<file path="config.mk">
export PLATFORM = asap7
export DESIGN_NAME = cdb_arbiter
export DESIGN_NICKNAME = d
export VERILOG_FILES = /design/src/rtl/cdb_arbiter.sv
export SDC_FILE = /design/constraint.sdc
export NUM_CORES = 1
export LEC_CHECK = 0
export ABC_AREA = 1
export BUFFER_PORTS_ARGS = -buffer_cell BUFx4_ASAP7_75t_R
export CAP_MARGIN = 20
export CORE_MARGIN = 3
export CORE_UTILIZATION = 30
export CORNER = BC
export DETAILED_ROUTE_END_ITERATION = 16
export SETUP_SLACK_MARGIN = 20.0
export SYNTH_ARGS = -nofsm -noshare
export SYNTH_HDL_FRONTEND = slang
export SYNTH_SLANG_ARGS = --single-unit
</file>
<file path="constraint.sdc">
# times in ps, capacitances in fF
create_clock -name clk -period 692 [get_ports clk]
set_input_delay 103.8 -clock clk [delete_from_list [all_inputs] [get_ports clk]]
set_output_delay 103.8 -clock clk [all_outputs]
set_load 5 [all_outputs]
</file>
<file path="src/rtl/cdb_arbiter.sv">
// cdb_arbiter: merges results from the ALU, MUL and DIV units onto a single
// common data bus toward the ROB. Each source feeds its own DEPTH-entry FIFO;
// a round-robin arbiter pops at most one head per cycle and registers it onto
// the CDB outputs one edge later.
//
// Ports:
//   clk, rst (synchronous, active-high)
//   ROB_Flush                      discard all buffered results
//   {alu,mul,div}_valid/value/PC   source result handshake and payload
//   {alu,mul,div}_ready            FIFO can accept a result this cycle
//   cdb_done/cdb_value/cdb_PC      registered completion strobe and payload
//   cdb_src                        winner: 0 = ALU, 1 = MUL, 2 = DIV
//   conflict_count                 only with CDB_CONFLICT_CNT_EN defined:
//                                  saturating count of cycles where two or
//                                  more FIFOs were non-empty
//
// Optional feature macro: CDB_CONFLICT_CNT_EN

package cdb_arbiter_pkg;
  localparam int unsigned DATA_W  = 32;
  localparam int unsigned NUM_SRC = 3;

  typedef struct packed {
    logic [DATA_W-1:0] value;
    logic [DATA_W-1:0] pc;
  } cdb_entry_t;
endpackage

module cdb_arbiter
  import cdb_arbiter_pkg::*;
#(
  parameter int unsigned DEPTH = 4
) (
  input  logic        clk,
  input  logic        rst,
  input  logic        ROB_Flush,
  input  logic        alu_valid,
  input  logic [31:0] alu_value,
  input  logic [31:0] alu_PC,
  input  logic        mul_valid,
  input  logic [31:0] mul_value,
  input  logic [31:0] mul_PC,
  input  logic        div_valid,
  input  logic [31:0] div_value,
  input  logic [31:0] div_PC,
  output logic        alu_ready,
  output logic        mul_ready,
  output logic        div_ready,
  output logic        cdb_done,
  output logic [31:0] cdb_value,
  output logic [31:0] cdb_PC,
  output logic [1:0]  cdb_src
`ifdef CDB_CONFLICT_CNT_EN
  ,
  output logic [15:0] conflict_count
`endif
);

  localparam int unsigned PTR_W = (DEPTH > 1) ? $clog2(DEPTH) : 1;
  localparam int unsigned CNT_W = $clog2(DEPTH + 1);

  logic [NUM_SRC-1:0] in_valid;
  cdb_entry_t         in_entry [NUM_SRC];

  logic [NUM_SRC-1:0] ready_c;
  logic [NUM_SRC-1:0] push;
  logic [NUM_SRC-1:0] pop;
  logic [NUM_SRC-1:0] nonempty;

  logic [PTR_W-1:0]   rd_ptr [NUM_SRC];
  logic [PTR_W-1:0]   wr_ptr [NUM_SRC];
  logic [CNT_W-1:0]   count  [NUM_SRC];
  cdb_entry_t         mem    [NUM_SRC][DEPTH];
  cdb_entry_t         head   [NUM_SRC];

  logic               grant_valid;
  logic [1:0]         grant_idx;
  logic [1:0]         rr_ptr;
  logic [1:0]         rr_next;
  cdb_entry_t         grant_entry;

  // Gather the three source interfaces into indexable form.
  assign in_valid = {div_valid, mul_valid, alu_valid};

  always_comb begin
    in_entry[0].value = alu_value;
    in_entry[0].pc    = alu_PC;
    in_entry[1].value = mul_value;
    in_entry[1].pc    = mul_PC;
    in_entry[2].value = div_value;
    in_entry[2].pc    = div_PC;
  end

  // Ready depends only on the current count: a full FIFO never accepts,
  // even when it is being popped in the same cycle.
  always_comb begin
    ready_c  = '0;
    push     = '0;
    nonempty = '0;
    for (int i = 0; i < NUM_SRC; i++) begin
      ready_c[i]  = !rst && !ROB_Flush && (count[i] < CNT_W'(DEPTH));
      push[i]     = in_valid[i] && ready_c[i];
      nonempty[i] = (count[i] != '0);
      head[i]     = mem[i][rd_ptr[i]];
    end
  end

  assign alu_ready = ready_c[0];
  assign mul_ready = ready_c[1];
  assign div_ready = ready_c[2];

  // Round-robin scan starting at rr_ptr and wrapping modulo 3.
  always_comb begin
    grant_valid = |nonempty;
    grant_idx   = 2'd0;
    case (rr_ptr)
      2'd1: begin
        if      (nonempty[1]) grant_idx = 2'd1;
        else if (nonempty[2]) grant_idx = 2'd2;
        else                  grant_idx = 2'd0;
      end
      2'd2: begin
        if      (nonempty[2]) grant_idx = 2'd2;
        else if (nonempty[0]) grant_idx = 2'd0;
        else                  grant_idx = 2'd1;
      end
      default: begin
        if      (nonempty[0]) grant_idx = 2'd0;
        else if (nonempty[1]) grant_idx = 2'd1;
        else                  grant_idx = 2'd2;
      end
    endcase

    rr_next = (grant_idx == 2'd2) ? 2'd0 : grant_idx + 2'd1;

    // Flush and reset suppress the pop so no entry is consumed silently.
    pop = '0;
    if (grant_valid && !rst && !ROB_Flush) begin
      pop = NUM_SRC'(1) << grant_idx;
    end

    case (grant_idx)
      2'd1:    grant_entry = head[1];
      2'd2:    grant_entry = head[2];
      default: grant_entry = head[0];
    endcase
  end

  // FIFO bookkeeping, arbiter pointer and registered CDB outputs.
  always_ff @(posedge clk) begin
    if (rst) begin
      for (int i = 0; i < NUM_SRC; i++) begin
        rd_ptr[i] <= '0;
        wr_ptr[i] <= '0;
        count[i]  <= '0;
      end
      rr_ptr    <= 2'd0;
      cdb_done  <= 1'b0;
      cdb_value <= '0;
      cdb_PC    <= '0;
      cdb_src   <= 2'd0;
    end else if (ROB_Flush) begin
      for (int i = 0; i < NUM_SRC; i++) begin
        rd_ptr[i] <= '0;
        wr_ptr[i] <= '0;
        count[i]  <= '0;
      end
      rr_ptr   <= 2'd0;
      cdb_done <= 1'b0;
    end else begin
      for (int i = 0; i < NUM_SRC; i++) begin
        if (push[i]) wr_ptr[i] <= wr_ptr[i] + PTR_W'(1);
        if (pop[i])  rd_ptr[i] <= rd_ptr[i] + PTR_W'(1);
        if (push[i] && !pop[i]) begin
          count[i] <= count[i] + CNT_W'(1);
        end else if (!push[i] && pop[i]) begin
          count[i] <= count[i] - CNT_W'(1);
        end
      end
      if (grant_valid) begin
        cdb_done  <= 1'b1;
        cdb_value <= grant_entry.value;
        cdb_PC    <= grant_entry.pc;
        cdb_src   <= grant_idx;
        rr_ptr    <= rr_next;
      end else begin
        cdb_done  <= 1'b0;
      end
    end
  end

  // Storage is not reset; pointers and counts alone define validity.
  always_ff @(posedge clk) begin
    for (int i = 0; i < NUM_SRC; i++) begin
      if (push[i]) mem[i][wr_ptr[i]] <= in_entry[i];
    end
  end

`ifdef CDB_CONFLICT_CNT_EN
  logic multi_c;

  assign multi_c = (nonempty[0] && nonempty[1]) ||
                   (nonempty[0] && nonempty[2]) ||
                   (nonempty[1] && nonempty[2]);

  // Saturating count of cycles with competing non-empty FIFOs.
  always_ff @(posedge clk) begin
    if (rst || ROB_Flush) begin
      conflict_count <= 16'h0000;
    end else if (multi_c && (conflict_count != 16'hFFFF)) begin
      conflict_count <= conflict_count + 16'd1;
    end
  end
`endif

endmodule

</file>
==> results of run 1 <==
## kinds of logic (layout without fill, tap and decap cells)
family | Yosys count | after routing
flops | 858 | 858
compound gates | 1823 | 1823
simple gates | 972 | 972
buf+inv | 616 | 658
xor+xnor | 7 | 7
## final timing paths
kind	from	slack (ps)	endpoint
worst min-delay path	count[1][1]	41	count[1][1]
worst min register to register	count[1][1]	41	count[1][1]
worst max-delay path	rd_ptr[0][2]	249	cdb_value[14]
worst max register to register	rd_ptr[0][2]	249	cdb_value[14]
## metal layers
metal  vias to the layer above  GRT usage, %
M5                           6          3.30
M4                         273          3.09
M6                           0             0
M7                           -             0
M1                       14400             -
M3                        1945          12.6
M2                       21500          17.6
## final cells by class
class	count	area, sq um
tap	396	11.5
sequential	858	250
timing repair buffer	311	32.3
clock inverter	11	1.14
inverter	264	11.9
fill	8151	1240
clock buffer	72	24.8
multi-input combinational	2802	266
## cells in the mapped netlist (16+ instances only)
cell,instances
AND2x2,16
AND3x1,212
AO21x1,1035
AOI21x1,36
AOI221x1,49
BUFx2,289
BUFx3,38
DFFHQNx1,858
INVx1,255
NAND2x1,676
NOR2x1,32
OA21x2,661
## worst max-delay path: stages (launching register included)
cell and delay [ps]:
DFFHQNx2 105, INVx3 88, BUFx16f 40, BUFx3 45
AO21x1 25, AO21x1 16, AO21x1 19, AND3x1 16
AOI221x1 11
## cells in the final DEF, fill, tap and decap left out, types with 13 or more instances in the layout
master / netlist / layout
AO21x1: 1035 / 1035
DFFHQNx1: 858 / 854
NAND2x1: 676 / 669
OA21x2: 661 / 661
BUFx4: 0 / 267
INVx1: 255 / 249
AND3x1: 212 / 212
AOI221x1: 49 / 49
BUFx24: 0 / 47
AOI21x1: 36 / 36
NOR2x1: 32 / 31
BUFx3: 38 / 30
NAND2x2: 10 / 17
AND2x2: 16 / 16
INVx3: 3 / 14
OAI21x1: 13 / 13
## power by group through the flow
stage               clock (mW)  sequential (mW)  combinational, mW
floorplan                    0             2.91               2.28
global placement             0             2.97               2.82
detailed placement           0             2.97               2.83
CTS                       1.78             2.91               2.84
global route              1.84             2.93               2.98
finish                    1.77             2.91               2.85
## through the flow
step	area [sq um]	total power [mW]	util (%)	hold slack (ps)
floorplan	555	5.19	-	39.0
global placement	571	5.79	31.2	40.2
detailed placement	572	5.80	31.2	40.7
CTS	598	7.53	32.6	33.8
global route	598	7.74	32.6	41.3
finish	598	7.53	32.6	41.0
## flip-flops by register name, indices dropped and copies added (netlist names)
signal,count
rd_ptr,6
cdb_value,32
cdb_done,1
wr_ptr,6
cdb_PC,32
rr_ptr,2
cdb_src,2
count,9
mem,768
==> impl_metrics.toml, run 1 <==
[run_status]
status = "completed"

[power_and_ir_drop]
clockPowerShare_pct = 23.5
internal-power_mw = 5.06
power.density_nw_per_um2 = 12600
comb_power_share_pct = 37.8
pwr-share-seq_pct = 38.6
power_switching_mw = 2.47
switching_share_pct = 32.8
peakVddDrop_uv = 6050
p_leak_nw = 385

[clock_tree]
cts_num_sinks = 858
htree_num_levels = 2
numCtsBuffers = 46
ctsHoldBuffers = 0
cts_setup_buffers = 0
clockBufferDepth = 3
clock_latency_ps = 74
cts_tree = "built"
cts_resized = 0
cts.clk_slew.worst_paths_ps = 14
cts-root-buf = "BUFx16f"

[global_routing]
grt_max_degree = 130
grt_pass1_vias = 32600
track_usage_pct = 7.39
grt_overflow_total = 0
grt_first_pass_wirelength_mm = 21.9

[routing]
dr.pass1.iters = 4
ant_nets = 0
m3_length_mm = 6.41
wl_per_cell_microns = 3.30
route.m4.wl_mm = 1.76
route.detailed.drc = 0
m2_length_mm = 6.33
dr_total_vias = 38100
drt_iter0_drc = 662
viasPerCell = 8.09
drt_wl_total_mm = 15.6

[min_path]
hold_depth = 1
hold_class = "register to register"

[worst_setup_path]
path_max_fanout = 58
cp-start-kind = "register"
end_kind = "register"
path_class = "register to register"
ff2ff_path_depth = 8
cp.arrival_ps = 497
critPathRequiredTime_ps = 747

[place]
placedCellCount = 4630
hpwl_mm = 10.4
routabilityCongestion = 0.562
numPortBuffers = 267
dpl_worst_slack_ps = 202

[cells_and_area]
drive_above_1_share_pct = 26.3
antenna_cells = 0
final_cells = 4714
synthToLayoutAreaGrowth_pct = 7.65
fin_nets = 4481

[floorplanning]
dieHeight_microns = 49.0
dieArea_sq_um = 2400
core_sq_um = 1830
die-width_microns = 49.0
ios = 268
std_cell_rows = 158
start_util_pct = 30.3

[timing]
max_freq_mhz = 2260
tns_ps = 0
rsz0062_at_grt = "false"
tightest_slew_ps = 305
fin_ws_ps = 249
hold_viol = 0
period_share_pct = 64.0
setup_viol = 0
drv_slew = 0
relSlewSlack_pct = 4.81
min_period_ps = 443
fin_worst_skew_ps = 9.91

[yosys]
ys_seq_area_share_pct = 45.0
yosys_warnings = 2
ys_ff_latch = 858
synth_ff_type = "DFFHQNx1"
synth_area_sq_um = 555
synth_area_leaders = "DFFHQNx1 45%, AO21x1 16%, OA21x2 12%"
yosysTopAreaCellShare_pct = 45.0
syn-num-nets = 4474
postSynthCellCount = 4276
async_flop_share_pct = 0
avgSynthCellArea_sq_um = 0.130
synth_comb_area_leader = "compound AO/OA/AOI/OAI gates"
synth_cell_types = 33
synth_top_cell_by_area = "DFFHQNx1"
synth_fa_ha_area_share_pct = 0
synth_compound_area_share_pct = 31.9
synth-simple-area-share_pct = 15.6
yosys.area_share.xor_xnor_pct = 0.202

[job]
maxCapViolCount = 0
No activity file was read; power rests on OpenSTA's default activity.
==> inputs of run 2 (changes only) <==
==> constraint.sdc (replaced) <==
# times in ps, capacitances in fF
create_clock -name clk -period 360 [get_ports clk]
set_input_delay 54 -clock clk [delete_from_list [all_inputs] [get_ports clk]]
set_output_delay 54 -clock clk [all_outputs]
set_load 5 [all_outputs]
==> run 2 against run 1 <==
Sequential cell count unchanged; core utilization up 1.4 points; setup slack worse by 220 ps; clock power increased by 110%; maximum frequency rose by 34%; clock-buffer cell count increased by 4; final area is 4.2% higher; largest cell class unchanged.
==> impl_metrics.toml, run 2 (synthesized netlist as in run 1, its figures left out) <==
[power_and_ir_drop]
comb_power_share_pct = 36.8
peakVddDrop_uv = 11100
p_leak_nw = 407
power.density_nw_per_um2 = 23600
pwr-share-seq_pct = 38.1
power_switching_mw = 4.74
clockPowerShare_pct = 25.1
switching_share_pct = 32.3
internal-power_mw = 9.94

[routing]
viasPerCell = 8.00
wl_per_cell_microns = 3.23
drt_iter0_drc = 678
dr.pass1.iters = 5
ant_nets = 0
route.detailed.drc = 0
dr_total_vias = 40000
drt_wl_total_mm = 16.1

[timing]
relSlewSlack_pct = 22.7
period_share_pct = 91.5
rsz0062_at_grt = "false"
fin_ws_ps = 30.5
tns_ps = 0
drv_slew = 0
max_freq_mhz = 3040
hold_viol = 0
fin_worst_skew_ps = 10.2
min_period_ps = 329
tightest_slew_ps = 247
setup_viol = 0

[run_status]
status = "completed"

[worst_setup_path]
cp.arrival_ps = 395
end_kind = "register"
cp_slowest_cell = "DFFHQNx1"
r2r_end = "cdb_value[26]"
cp_cell_sequence = "NAND2x1 > NOR2x2 > NAND3x1 > NAND2x2 > NOR2x2 > INVx3 > BUFx6f > AOI21x1 > OA21x2 > OA21x2"
critPathRequiredTime_ps = 426
path_class = "register to register"
critPathMaxStageDelay_ps = 53
path_max_fanout = 21
ff2ff_path_depth = 10
critical_path_cell_count = 10
crit_family = "simple AND/OR/NAND/NOR gates"
cp-start-kind = "register"
crit_buf_inv = 2
reg2reg_from = "count[0][0]"
r2r_slack_ps = 31

[global_routing]
use_m3_pct = 14.1
gr-usage-m4_pct = 2.57
top_usage_layer = "M2"
grt_pass1_vias = 34000
use_m2_pct = 19.0
track_usage_pct = 7.67
grt_first_pass_wirelength_mm = 22.9
grt_max_degree = 83
grt_overflow_total = 0

[cells_and_area]
largest_reg_flops = 768
mostFrequentLayoutCell = "AO21x1"
antenna_cells = 0
synthToLayoutAreaGrowth_pct = 12.2
fin_nets = 4762
final_cell_mix = "1035 x AO21x1, 854 x DFFHQNx1, 669 x NAND2x1, 661 x OA21x2, 267 x BUFx4"
fin_area_sq_um = 623
fillerInstances = 8288
layout.area.seq_sq_um = 250
multiInputGateArea_sq_um = 266
drive_above_1_share_pct = 30.8

[clock_tree]
cts_resized = 0
cts_tree = "built"
clock_latency_ps = 77
clockBufferDepth = 3
cts-root-buf = "BUFx16f"
numCtsBuffers = 47
cts_num_sinks = 858
htree_num_levels = 2
cts.clk_slew.worst_paths_ps = 19

[floorplanning]
std_cell_rows = 158
core_sq_um = 1830
die-width_microns = 49.0
dieHeight_microns = 49.0
dieArea_sq_um = 2400
ios = 268
start_util_pct = 30.3

[place]
hpwl_mm = 11.3
routabilityCongestion = 0.588
place_area_sq_um = 578
numPortBuffers = 267
dpl_worst_slack_ps = 49.7

[job]
maxCapViolCount = 0

[min_path]
hold_depth = 3
min_from = "div_value[26]"
hold_class = "input pin to register"
min_to = "mem[0][634]"
## run 2: cell type report
cell class                 instances  area share (%)
tap                              396            1.85
inverter                         264            1.90
multi-input combinational       2802            42.7
timing repair buffer             591            8.74
clock buffer                      76            4.40
sequential                       858            40.2
clock inverter                    11           0.250
## run 2: power groups by stage
stage                     clock network (mW)  logic [mW]  registers [mW]
after global routing                    3.81        5.63            5.63
after detailed placement                   0        5.34            5.71
after CTS                               3.71        5.42            5.59
final                                   3.68        5.41            5.59
after global placement                     0        5.33            5.71
after floorplan                            0        4.37            5.60
## run 2: worst reg2reg max path: stages (launching register included)
cell and delay, ps:
DFFHQNx1 53, NAND2x1 25, NOR2x2 18, NAND3x1 20, NAND2x2 25, NOR2x2 36
INVx3 27, BUFx6f 33, AOI21x1 43, OA21x2 22, OA21x2 16
## run 2: worst max path at each step
stage                      start            end  slack, ps
CTS                 rd_ptr[0][2]  cdb_value[13]         52
finish               count[0][0]  cdb_value[26]         31
detailed placement   count[2][0]  cdb_value[26]         50
global placement     count[0][0]  cdb_value[26]         50
global route         count[0][0]  cdb_value[26]         25
floorplan                    rst    mem[0][249]        121
## run 2: metal layers
metal  up-vias  routed length, microns  part of all wire, %
M7           -                       0                    0
M6           0                       0                    0
M5           2                     561                  3.5
M4         285                    1720                   11
M3        2212                    7140                   44
M2       22500                    6700                   42
M1       15000                       -                    -
## run 2: stage by stage
step | util (%) | hold slack (ps) | instances | power [mW]
floorplan | - | 39.0 | 4276 | 9.98
global placement | 31.5 | 40.5 | 4692 | 11.0
detailed placement | 31.5 | 40.9 | 4692 | 11.0
CTS | 34.0 | 0.0526 | 4998 | 14.7
global route | 34.0 | 5.98 | 4998 | 15.1
finish | 34.0 | 10.5 | 4998 | 14.7
## run 2: what timing repair did
action / in CTS / in global routing
hold endpoints to repair: 681 / 0
hold buffers: 219 / 0
setup buffers: 0 / 0
